## src/rtl/tff_pkg.sv

```systemverilog
// Shared definitions for the T-flip-flop counter: operating-mode encodings
// and the 2-bit mode type used by the counter and its environment.
package tff_pkg;

    // Operating modes presented on the MODE input.
    typedef enum logic [1:0] {
        MODE_HOLD   = 2'b00,
        MODE_UP     = 2'b01,
        MODE_DOWN   = 2'b10,
        MODE_TOGGLE = 2'b11
    } mode_e;

    // Widest counter the design is meant to be built at.
    localparam int unsigned TFF_MAX_WIDTH = 32;

    // Convert a raw 2-bit MODE bus into the enumerated mode.
    function automatic mode_e to_mode(input logic [1:0] raw);
        return mode_e'(raw);
    endfunction

endpackage : tff_pkg

```

## src/rtl/tff_cell.sv

```systemverilog
// One-bit T flip-flop with synchronous active-high reset, parallel load and
// a toggle input. Q and QN are both registered so QN never lags Q.
module tff_cell #(
    parameter logic RST_BIT = 1'b0
) (
    input  logic clk_i,
    input  logic rst_i,
    input  logic load_i,
    input  logic load_d_i,
    input  logic t_i,
    output logic q_o,
    output logic qn_o
);

    logic q_q;
    logic q_d;
    logic qn_q;

    // Next-state selection: reset beats load, load beats toggle.
    always_comb begin
        q_d = q_q;
        if (rst_i) begin
            q_d = RST_BIT;
        end else if (load_i) begin
            q_d = load_d_i;
        end else if (t_i) begin
            q_d = ~q_q;
        end
    end

    // State register; the complement is registered from the same next value.
    always_ff @(posedge clk_i) begin
        q_q  <= q_d;
        qn_q <= ~q_d;
    end

    assign q_o  = q_q;
    assign qn_o = qn_q;

endmodule : tff_cell

```

## src/rtl/tff_counter.sv

```systemverilog
// Up/down/toggle counter built from WIDTH T-flip-flop cells. The counter
// derives a per-bit toggle enable from a carry (UP) or borrow (DOWN) chain,
// or passes the T mask straight through in TOGGLE mode. Saturation for
// WRAP=0 is applied by suppressing all toggles at the limit.
module tff_counter
    import tff_pkg::*;
#(
    parameter int unsigned       WIDTH   = 4,
    parameter logic [WIDTH-1:0]  RST_VAL = '0,
    parameter bit                WRAP    = 1'b1
) (
    input  logic             CLK,
    input  logic             RST,
    input  logic             EN,
    input  logic [1:0]       MODE,
    input  logic [WIDTH-1:0] T,
    input  logic             LOAD,
    input  logic [WIDTH-1:0] D,
    output logic [WIDTH-1:0] Q,
    output logic [WIDTH-1:0] QN,
    output logic             TC
);

    mode_e            mode;
    logic [WIDTH-1:0] q_w;
    logic [WIDTH-1:0] qn_w;
    logic [WIDTH:0]   carry_up;
    logic [WIDTH:0]   borrow_dn;
    logic             all_ones;
    logic             all_zero;
    logic             at_limit;
    logic [WIDTH-1:0] toggle_d;

    assign mode = to_mode(MODE);

    // Ripple chains: bit i toggles when every lower bit is 1 (UP) or 0 (DOWN).
    // The final stage of each chain doubles as the all-ones / all-zero detect.
    always_comb begin
        carry_up     = '0;
        borrow_dn    = '0;
        carry_up[0]  = 1'b1;
        borrow_dn[0] = 1'b1;
        for (int i = 0; i < int'(WIDTH); i++) begin
            carry_up[i+1]  = carry_up[i]  &  q_w[i];
            borrow_dn[i+1] = borrow_dn[i] & ~q_w[i];
        end
    end

    assign all_ones = carry_up[WIDTH];
    assign all_zero = borrow_dn[WIDTH];

    // Counter sits at the limit for the selected direction.
    assign at_limit = ((mode == MODE_UP)   && all_ones) ||
                      ((mode == MODE_DOWN) && all_zero);

    // Per-bit toggle enables; held at zero when disabled or saturated.
    always_comb begin
        toggle_d = '0;
        if (EN) begin
            unique case (mode)
                MODE_UP:     toggle_d = carry_up[WIDTH-1:0];
                MODE_DOWN:   toggle_d = borrow_dn[WIDTH-1:0];
                MODE_TOGGLE: toggle_d = T;
                default:     toggle_d = '0;
            endcase
            if (!WRAP && at_limit) begin
                toggle_d = '0;
            end
        end
    end

    // One T flip-flop per bit; reset value comes from the matching RST_VAL bit.
    for (genvar g = 0; g < int'(WIDTH); g++) begin : g_cell
        tff_cell #(
            .RST_BIT (RST_VAL[g])
        ) u_cell (
            .clk_i    (CLK),
            .rst_i    (RST),
            .load_i   (LOAD),
            .load_d_i (D[g]),
            .t_i      (toggle_d[g]),
            .q_o      (q_w[g]),
            .qn_o     (qn_w[g])
        );
    end

    assign Q  = q_w;
    assign QN = qn_w;

    // Terminal count looks at registered Q and the live MODE/EN, so it is
    // visible the cycle before a wrap and stays up while saturated.
    assign TC = EN && at_limit;

endmodule : tff_counter

```

## config.mk

```make
export PLATFORM = ihp-sg13g2
export DESIGN_NAME = tff_counter
export DESIGN_NICKNAME = d
export VERILOG_FILES = /design/src/rtl/tff_pkg.sv /design/src/rtl/tff_cell.sv /design/src/rtl/tff_counter.sv
export SDC_FILE = /design/constraint.sdc
export NUM_CORES = 1
export LEC_CHECK = 0
export ABC_AREA = 0
export BUFFER_PORTS_ARGS = -buffer_cell sg13g2_buf_4
export CAP_MARGIN = 20
export CORE_AREA = 20 20 83 86
export DETAILED_ROUTE_END_ITERATION = 6
export DIE_AREA = 0 0 103 106
export PLACE_DENSITY_LB_ADDON = 0.12
export RECOVER_POWER = 100
export REMOVE_ABC_BUFFERS = 1
export SLEW_MARGIN = 20
export SYNTH_ARGS = -nofsm -noshare
export SYNTH_HDL_FRONTEND = slang
export SYNTH_HIERARCHICAL = 1
export SYNTH_SLANG_ARGS = --single-unit
```

## constraint.sdc

```tcl
create_clock -name CLK -period 1.3 [get_ports CLK]
set_input_delay 0.26 -clock CLK [delete_from_list [all_inputs] [get_ports CLK]]
set_output_delay 0.26 -clock CLK [all_outputs]
set_load 0.03 [all_outputs]
```

; After elaboration in Yosys (flattened, before gate mapping)
; Index checks and enable logic that the tools add are counted.
[op_classes]
eq_ne = 3
shifts = 0
n_mul = 0
addsub = 0
bitwise_logic = 14
reduce_logical = 4
div = 0
muxes = 14
magnitude_cmp = 0
[ops]
columns = operator, n
row1 = $mux 1, 12
row2 = $pmux 4 s3, 1
row3 = $not 1->1, 8
row4 = $and 1x1->1, 6
row5 = $eq 2x2->1 const B, 2
row6 = $mux 4, 1
row7 = $logic_and 1x1->1, 3
row8 = $eq 2x1->1 const B, 1
row9 = $logic_or 1x1->1, 1
[totals]
regBits = 8
latchBits = 0
mem_count = 0
inputBits = 14
out_inout_bits = 9
rom_bits = 0
ram_bits = 0

; Logic depth before layout (Yosys ltp)
; Gate-level depths: netlist (run 1).
[logic_depth]
ltp_word = 9
depth_mapped = 6

; Modules after synthesis
; The synthesis (run 1) kept the hierarchy.
[modules_own_cells]
columns = module, area_each_um2, seq_area_each_um2, instances, cells_each
row1 = tff_cell, 157.9, 98.0, 4, 8
row2 = tff_counter, 246.8, 0.0, 1, 27

; Worst setup path after synthesis (run 1)
; Ideal clock, no wire load.
[synth_path]
path_kind = reg-to-reg
from = register g_cell[0].u_cell.q_q
to = register g_cell[2].u_cell.qn_q
setup_slack_ns = 0.224
n_path_buf = 0
t_arrival_ns = 0.955
synth_period_minus_slack_ns = 1.076
path_stages_with_launch = 7
required_time_ns = 1.179
cell_sequence = dfrbpq_1 > nand3b_1 > a21o_1 > a21oi_1 > xor2_1 > nor2_1 > or3_1
[synth_via]
elab_chain_cells = 8
word_cells_on_any_way = 9
[synth_lines]
columns = item, line
row1 = start: declaration, tff_cell.sv:15  ; logic q_q;
row2 = start signal: assignment, tff_cell.sv:33  ; q_q <= q_d;
row3 = $not 1->1, tff_counter.sv:45  ; borrow_dn[i+1] = borrow_dn[i] & ~q_w[i];
row4 = $and 1x1->1, tff_counter.sv:45
row5 = $pmux 4 s3 *, tff_counter.sv:60  ; unique case (mode)
row6 = $mux 4 *, tff_counter.sv:59  ; if (EN) begin
row7 = named net toggle_d[2], tff_counter.sv:32  ; logic [WIDTH-1:0] toggle_d;
row8 = $mux 1 *, tff_cell.sv:26  ; end else if (t_i) begin
row9 = $mux 1 *, tff_cell.sv:24  ; end else if (load_i) begin
row10 = $mux 1 *, tff_cell.sv:22  ; if (rst_i) begin
row11 = $not 1->1 *, tff_cell.sv:34  ; qn_q <= ~q_d;
row12 = end signal: assignment, tff_cell.sv:34
row13 = end: declaration, tff_cell.sv:17  ; logic qn_q;
; Mark *: on every way through the listed nets, which the timed path passes. The rest lies on a longest branch.

; Final worst setup path (run 1)
[layout_path]
from = input port MODE[1]
to = output port TC
[layout_via]
elab_chain_cells = 4
word_cells_on_any_way = 6
[layout_lines]
columns = item, line
row1 = start: declaration, tff_counter.sv:15  ; input logic [1:0] MODE,
row2 = $eq 2x1->1 / $eq 2x2->1 (equally long branches), "tff_counter.sv:53, tff_counter.sv:54"
row3 = $logic_and 1x1->1 (on tied branches), "tff_counter.sv:53, tff_counter.sv:54"
row4 = $logic_or 1x1->1 *, tff_counter.sv:53  ; assign at_limit = ((mode == MODE_UP) && all_ones) ||
row5 = $logic_and 1x1->1 *, tff_counter.sv:92  ; assign TC = EN && at_limit;
row6 = end: declaration, tff_counter.sv:21  ; output logic TC
; Mark *: on every way between the ends. The rest lies on a longest branch, timed or not.

==> impl_metrics.yaml, run 1 <==
clock_network:
  cts_buffer_depth: 2
  cts_setup_buffers: 0
  cts.repair.resized: 0
  cts_tree: "done"
  cts-root-buf: "buf_2"
  clk_latency_ns: 0.15
  htreeDepth: 1
  cts_hold_buf: 0
  clock-sinks: 8
  clk_pin_slew_ns: 0.04
  numCtsBuffers: 3
grt:
  grt-ovfl-total: 0
  grt_pass1_wl_um: 2970
  grt_pass1_vias: 503
  antenna_found_initial: 0
  grt_max_degree: 9
  grt_usage_pct: 2.59
sta:
  maxSlewViolCount: 0
  holdWs_ns: 0.272
  min_period_ns: 1.16
  drv_fanout: 0
  tightest_slew_ns: 0.145
  fin_ws_ns: 0.139
  finalCritPeriodShare_pct: 89.3
  finalHoldViolations: 0
  rsz0062_at_grt: "false"
  skew_ns: 0.000689
  slew_headroom_pct: 94.2
  max_freq_mhz: 861
  setup_violations: 0
  tns_ns: 0
floorplan:
  start_util_pct: 23.3
  tapCellCount: 0
  fp.dieW_um: 103
  die_h_um: 106
  num_rows: 16
  io_pins: 23
  die_area_sq_mm: 0.0109
  fp.coreArea_sq_mm: 0.00377
route:
  drt_iter0_markers: 19
  finalWirelength_um: 1820
  routedWlPerCell_um: 20.7
  drc: 0
  postRouteAntennaNets: 0
  viasPerCell: 4.95
  vias: 436
  dr.pass1.iters: 3
critical_path:
  crit_fanout: 7
  cp-end-kind: "output port"
  cp.required_ns: 1.04
  path_class: "input pin to output port"
  crit_slowest_cell: "nand3b_1"
  crit_top_cell: "buf_1"
  cp_cell_sequence: "buf_1 -> nand3b_1 -> nor3_1 -> or2_1 -> buf_1"
  crit_path_start_kind: "input pin"
  cpPeakStageDelay_ns: 0.17
  cp.arrival_ns: 0.90
logic_synthesis:
  syn_inst: 59
  synthTopCellsByArea: "dfrbpq_1, nor2_1, xor2_1, or3_1, nor3_1"
  synth.distinct_cells: 18
  synth_top_area_share_pct: 44.6
  avgSynthCellArea_sq_um: 14.9
  ys_ff_latch: 8
  synthFlopType: "dfrbpq_1"
  synth_area_sq_um: 878
  yosysWarnings: 7
  seq_area_frac_synth_pct: 44.6
  synth_area_leader_cell: "dfrbpq_1"
placed_design:
  pre_cts_slack_ns: 0.120
  gp_congestion: 0.496
  place.port_buffers: 22
  dpl.hpwl_um: 1570
  placed_area_sq_mm: 0.00123
power:
  power.leakage_nw: 164
  fin_total_pwr_mw: 0.555
  p_per_area_mw_per_mm2: 470
  max-vdd-ir-drop_v: 0.00221
cells_and_area:
  final_nets: 104
  finalInstanceArea_sq_mm: 0.00118
  drive_above_1_share_pct: 18.2
  syn2layout_area_growth_pct: 34.5
  mostFrequentLayoutCell: "buf_4"
  n_antenna_cell: 0
  layout_common_cells: "buf_4, buf_1, nor2_1, dfrbpq_1, tiehi"
outcome:
  status: "finished clean"
min_path:
  hp-class: "input pin to register"
flow_run:
  maxCapViolCount: 0
-- state kept, by name, summed over array words and instances, names as in the netlist --
register	flops
g_cell.u_cell/qn_o	4
g_cell.u_cell/q_o	4
-- per-layer routing --
layer   wire [um]  track usage, %
Metal3        945            4.48
Metal4          0               0
Metal2        876            6.11
Metal5          0               0
-- worst max-delay path: cells and delay by family --
| family | cells | cell delay, ns |
|---|---|---|
| AND/OR/NAND/NOR | 3 | 0.40 |
| buffers and inverters | 2 | 0.24 |
-- power by group --
group          internal [mW]  switching [mW]
Sequential             0.346         0.00890
Clock                 0.0454          0.0463
Combinational         0.0505          0.0575
Total                  0.442           0.113
-- final timing paths --
| kind | start | end | slack, ns | cells past startpoint |
|---|---|---|---|---|
| worst min register to register | g_cell[1].u_cell/q_o | g_cell[1].u_cell/q_o | 0.44 | 3 |
| worst max register to register | g_cell[0].u_cell/q_o | g_cell[2].u_cell/qn_o | 0.23 | 6 |
| worst min-delay path | RST | g_cell[2].u_cell/q_o | 0.27 | 2 |
| worst max-delay path | MODE[1] | TC | 0.14 | 5 |
-- final cells by class --
| cell class | instances | area (sq um) |
|---|---|---|
| clock buffers | 3 | 27.2 |
| fillers | 273 | 2590 |
| inverters | 3 | 16.3 |
| multi-input cells | 44 | 441 |
| flip-flops and latches | 8 | 392 |
| tie cells | 8 | 58.1 |
| repair buffers | 22 | 247 |
-- stage by stage --
step	instances	util [%]
after floorplan	63	-
after global placement	85	32.5
after detailed placement	85	32.5
after CTS	88	33.2
after global routing	88	31.3
final	88	31.3
-- cells in the mapped netlist, types with 2 or more instances --
master / count
a21o_1: 2
dfrbpq_1: 8
inv_1: 3
nand2_1: 3
nand2b_1: 2
nor2_1: 8
nor2b_1: 4
nor3_1: 5
nor4_1: 2
o21ai_1: 3
or2_1: 3
or3_1: 4
tiehi: 4
xor2_1: 4
-- cell families after synthesis --
group                  Yosys count  synth area share [%]
AND/OR/NAND/NOR                 33                  34.3
flip-flops                       8                  44.6
AO/OA/AOI/OAI                    6                  7.02
XOR/XNOR                         4                  6.61
other                            4                  3.31
buffers and inverters            3                  1.86
multiplexers                     1                  2.27
No activity file was read; power rests on OpenSTA's default activity.
==> inputs of run 2 (changes only) <==
--- a/config.mk
+++ b/config.mk
@@ -11,9 +11,11 @@
 export CORE_AREA = 20 20 83 86
 export DETAILED_ROUTE_END_ITERATION = 6
 export DIE_AREA = 0 0 103 106
+export GPL_TIMING_DRIVEN = 0
 export PLACE_DENSITY_LB_ADDON = 0.12
 export RECOVER_POWER = 100
 export REMOVE_ABC_BUFFERS = 1
+export SKIP_CTS_REPAIR_TIMING = 1
 export SLEW_MARGIN = 20
 export SYNTH_ARGS = -nofsm -noshare
 export SYNTH_HDL_FRONTEND = slang
==> run 2 against run 1 <==
Sequential cell count is the same. Core utilization is essentially flat. Clock skew grew 0.0026 ns. Global-route usage is essentially flat. Critical path type unchanged. Critical endpoint unchanged.
==> impl_metrics.yaml, run 2 (synthesis results as in run 1) <==
floorplan:
  num_rows: 16
  start_util_pct: 23.3
  die_area_sq_mm: 0.0109
  fp.dieW_um: 103
  die_h_um: 106
  io_pins: 23
  tapCellCount: 0
  fp.coreArea_sq_mm: 0.00377
cells_and_area:
  multiInputGateArea_sq_um: 441
  drive_above_1_share_pct: 19.3
  utilization_pct: 31.3
  area.sequential_sq_um: 392
  layout_common_cells: "buf_4, buf_1, nor2_1, dfrbpq_1, tiehi"
  syn2layout_area_growth_pct: 34.7
  n_antenna_cell: 0
  final_nets: 104
  mostFrequentLayoutCell: "buf_4"
  nFillCells: 278
grt:
  grt-ovfl-total: 0
  antenna_found_initial: 0
  grt_pass1_vias: 513
  grt_pass1_wl_um: 3050
  grt_usage_pct: 2.63
  grt_max_degree: 9
route:
  wl_metal3_um: 972
  topRoutingLayerUsed: "Metal3"
  wl_metal2_um: 875
  drt_iter0_markers: 22
  finalWirelength_um: 1850
  dr.pass1.iters: 2
  postRouteAntennaNets: 0
  vias: 443
  wl_metal4_um: 0
  routedWlPerCell_um: 21.0
  viasPerCell: 5.03
  drc: 0
flow_run:
  maxCapViolCount: 0
critical_path:
  r2r-start: "g_cell[0].u_cell/q_o"
  rr_endpoint: "g_cell[3].u_cell/qn_o"
  path_class: "input pin to output port"
  ff2ff_path_depth: 6
  critPathBufInv: 2
  crit_slowest_cell: "nand3b_1"
  crit_fanout: 7
  crit_family: "simple AND/OR/NAND/NOR gates"
  cp-end-kind: "output port"
  cpPeakStageDelay_ns: 0.19
  cp_cell_sequence: "buf_1 -> nand3b_1 -> nor3_1 -> or2_1 -> buf_2"
  cp.arrival_ns: 0.89
  ff2ff_setup_slack_ns: 0.21
  cp.required_ns: 1.04
  crit_path_start_kind: "input pin"
  cp_num_cells: 5
placed_design:
  dpl.hpwl_um: 1540
  gp_congestion: 0.498
  place.port_buffers: 22
  pre_cts_slack_ns: 0.106
clock_network:
  numCtsBuffers: 3
  htreeDepth: 1
  cts_tree: "done"
  clk_pin_slew_ns: 0.05
  cts_buffer_depth: 2
  cts-root-buf: "buf_2"
  clk_latency_ns: 0.15
  clock-sinks: 8
sta:
  slew_headroom_pct: 94.3
  setup_violations: 0
  tightest_slew_ns: 0.143
  finalHoldViolations: 0
  tns_ns: 0
  finalCritPeriodShare_pct: 88.7
  skew_ns: 0.00333
  min_period_ns: 1.15
  max_freq_mhz: 868
  holdWs_ns: 0.271
  drv_fanout: 0
  fin_ws_ns: 0.147
  maxSlewViolCount: 0
  rsz0062_at_grt: "false"
power:
  power.leakage_nw: 163
  p_per_area_mw_per_mm2: 471
  fin_total_pwr_mw: 0.557
  max-vdd-ir-drop_v: 0.00251
min_path:
  min-delay-start: "RST"
  holdPathStages: 2
  hp-class: "input pin to register"
  min_to: "g_cell[1].u_cell/q_o"
outcome:
  status: "finished clean"
[run 2: cell count changes in the layout (fill, tap and decap cells not counted)]
cell | before | now
buf_1 | 10 | 9
buf_2 | 3 | 4
[run 2: worst register-to-register path, stage by stage (launching register included)]
cell,delay (ns)
dfrbpq_1,0.23
nand3b_1,0.17
o21ai_1,0.13
a21o_1,0.14
xor2_1,0.11
nor2_1,0.06
or3_1,0.14
[run 2: final cells by class]
cell class / count / share of cell area (%)
multi-input cells: 44 / 37.3
flip-flops and latches: 8 / 33.1
repair buffers: 22 / 21.0
tie cells: 8 / 4.91
clock buffers: 3 / 2.30
inverters: 3 / 1.38
[run 2: stage by stage]
stage | instances | area, sq um
2_1_floorplan | 63 | 907
3_3_place_gp | 85 | 1230
3_5_place_dp | 85 | 1230
4_1_cts | 88 | 1250
5_1_grt | 88 | 1180
6_report | 88 | 1180
[run 2: worst max-delay path by stage]
stage / from / end
3_5_place_dp: MODE[1] / g_cell[2].u_cell/qn_o
2_1_floorplan: g_cell[0].u_cell/q_o / g_cell[2].u_cell/qn_o
3_3_place_gp: MODE[1] / g_cell[2].u_cell/qn_o
4_1_cts: g_cell[0].u_cell/q_o / TC
6_report: MODE[1] / TC
5_1_grt: g_cell[0].u_cell/q_o / TC
[run 2: report_power, final]
part | internal (mW) | switching [mW]
Clock | 0.0455 | 0.0489
Combinational | 0.0507 | 0.0576
Sequential | 0.346 | 0.00866
[run 2: layer usage]
| layer | track usage (%) | vias to the layer above |
|---|---|---|
| Metal5 | 0 | - |
| Metal4 | 0 | 0 |
| Metal3 | 4.61 | 0 |
| Metal2 | 6.11 | 192 |
| Metal1 | - | 251 |
==> inputs of run 3 (changes only) <==
--- a/config.mk
+++ b/config.mk
@@ -15,6 +15,7 @@
 export PLACE_DENSITY_LB_ADDON = 0.12
 export RECOVER_POWER = 100
 export REMOVE_ABC_BUFFERS = 1
+export SETUP_SLACK_MARGIN = 0.4
 export SKIP_CTS_REPAIR_TIMING = 1
 export SLEW_MARGIN = 20
 export SYNTH_ARGS = -nofsm -noshare
==> run 3 against run 2 <==
Count of clock-buffer cells in the layout is the same. Combinational power rose by 13%. Worst setup slack worse by 0.010 ns. Hold slack is the same. Critical path type unchanged. Sequential share of layout area down 2.5 points. Maximum frequency fell by 0.88%. Largest power group unchanged. Critical endpoint unchanged.
==> impl_metrics.yaml, run 3 (synthesis results as in run 1) <==
floorplan:
  num_rows: 16
  tapCellCount: 0
  fp.coreArea_sq_mm: 0.00377
  start_util_pct: 23.3
  die_area_sq_mm: 0.0109
  fp.dieW_um: 103
  io_pins: 23
  die_h_um: 106
critical_path:
  crit_slowest_cell: "nand3b_1"
  crit_fanout: 7
  cp-end-kind: "output port"
  crit_top_cell: "buf_1"
  cp_cell_sequence: "buf_1 -> nand3b_1 -> buf_1 -> nor3_2 -> or2_1 -> buf_8"
  cp.required_ns: 1.04
  cpPeakStageDelay_ns: 0.16
  crit_family: "simple AND/OR/NAND/NOR gates"
  path_class: "input pin to output port"
  critPathBufInv: 3
  cp.arrival_ns: 0.90
  crit_path_start_kind: "input pin"
sta:
  skew_ns: 0.00333
  tns_ns: 0
  max_freq_mhz: 860
  finalHoldViolations: 0
  min_period_ns: 1.16
  drv_fanout: 0
  slew_headroom_pct: 94.3
  maxSlewViolCount: 0
  finalCritPeriodShare_pct: 89.4
  rsz0062_at_grt: "true"
  tightest_slew_ns: 0.143
  setup_violations: 0
  holdWs_ns: 0.271
route:
  postRouteAntennaNets: 0
  wl_metal2_um: 967
  dr.pass1.iters: 2
  wl_metal3_um: 970
  drt_iter0_markers: 17
  routedWlPerCell_um: 20.5
  vias: 463
  finalWirelength_um: 1940
  viasPerCell: 4.87
  wl_metal4_um: 5
  drc: 0
grt:
  grt_pass1_wl_um: 3050
  grt_pass1_vias: 513
  antenna_found_initial: 0
  grt_usage_pct: 2.63
  grt_max_degree: 9
  grt-ovfl-total: 0
clock_network:
  cts-root-buf: "buf_2"
  numCtsBuffers: 3
  clock-sinks: 8
  htreeDepth: 1
  clk_pin_slew_ns: 0.05
  cts_buffer_depth: 2
  clk_latency_ns: 0.15
  cts_tree: "done"
power:
  p_int_mw: 0.451
  switching_share_pct: 20.9
  power.leakage_nw: 158
  p_seq_share_pct: 62.0
  fin_total_pwr_mw: 0.571
  clkPwrFrac_pct: 16.6
  max-vdd-ir-drop_v: 0.00288
  p_per_area_mw_per_mm2: 446
  p_switching_mw: 0.120
  combPwrFrac_pct: 21.5
cells_and_area:
  final_cells: 95
  syn2layout_area_growth_pct: 45.9
  utilization_pct: 33.9
  layout_common_cells: "buf_1, buf_4, nor2_1, dfrbpq_1, tiehi"
  n_antenna_cell: 0
  drive_above_1_share_pct: 22.1
  final_nets: 111
  nFillCells: 277
placed_design:
  place.port_buffers: 22
  dpl.hpwl_um: 1540
  gp_congestion: 0.498
  placed_cells: 85
outcome:
  status: "finished clean"
flow_run:
  maxCapViolCount: 0
min_path:
  hp-class: "input pin to register"
-- run 3: changes by cell type in the layout (fill, tap and decap cells not counted) --
| cell | before | now |
|---|---|---|
| buf_8 | 0 | 1 |
| nor4_2 | 0 | 1 |
| buf_1 | 9 | 14 |
| nor3_1 | 5 | 4 |
| nor3_2 | 0 | 1 |
| nor4_1 | 2 | 1 |
| buf_4 | 12 | 14 |
| buf_2 | 4 | 3 |
-- run 3: final cells by class --
type | count | area (sq um) | area share (%)
multi-input combinational | 44 | 459 | 35.8
tie | 8 | 58.1 | 4.53
sequential | 8 | 392 | 30.6
timing repair buffer | 29 | 328 | 25.6
clock buffer | 3 | 27.2 | 2.12
inverter | 3 | 16.3 | 1.27
-- run 3: path summary, 6_finish.rpt --
path | from | to | slack [ns] | cells past startpoint
min reg2reg | g_cell[1].u_cell/q_o | g_cell[1].u_cell/q_o | 0.43 | 3
min | RST | g_cell[1].u_cell/q_o | 0.27 | 2
max reg2reg | g_cell[0].u_cell/q_o | g_cell[3].u_cell/qn_o | 0.18 | 7
max | MODE[1] | TC | 0.14 | 6
-- run 3: routing by layer --
layer | GRT usage (%) | part of all wire, % | vias to the layer above
Metal5 | 0 | 0 | -
Metal3 | 4.61 | 50 | 2
Metal4 | 0 | 0.26 | 0
Metal1 | - | - | 266
Metal2 | 6.11 | 50 | 195
-- run 3: per-stage QoR --
step	area (sq um)	worst slack, ns
5_1_grt	1280	0.0750
2_1_floorplan	907	0.224
6_report	1280	0.137
4_1_cts	1250	0.139
3_5_place_dp	1230	0.106
3_3_place_gp	1230	0.112
-- run 3: power by group through the flow --
stage                     logic (mW)  registers, mW  clock network (mW)
after floorplan               0.0449          0.376                   0
after global placement         0.123          0.360                   0
after detailed placement       0.123          0.360                   0
after CTS                      0.124          0.356              0.0978
after global routing           0.136          0.355               0.110
final                          0.122          0.354              0.0946
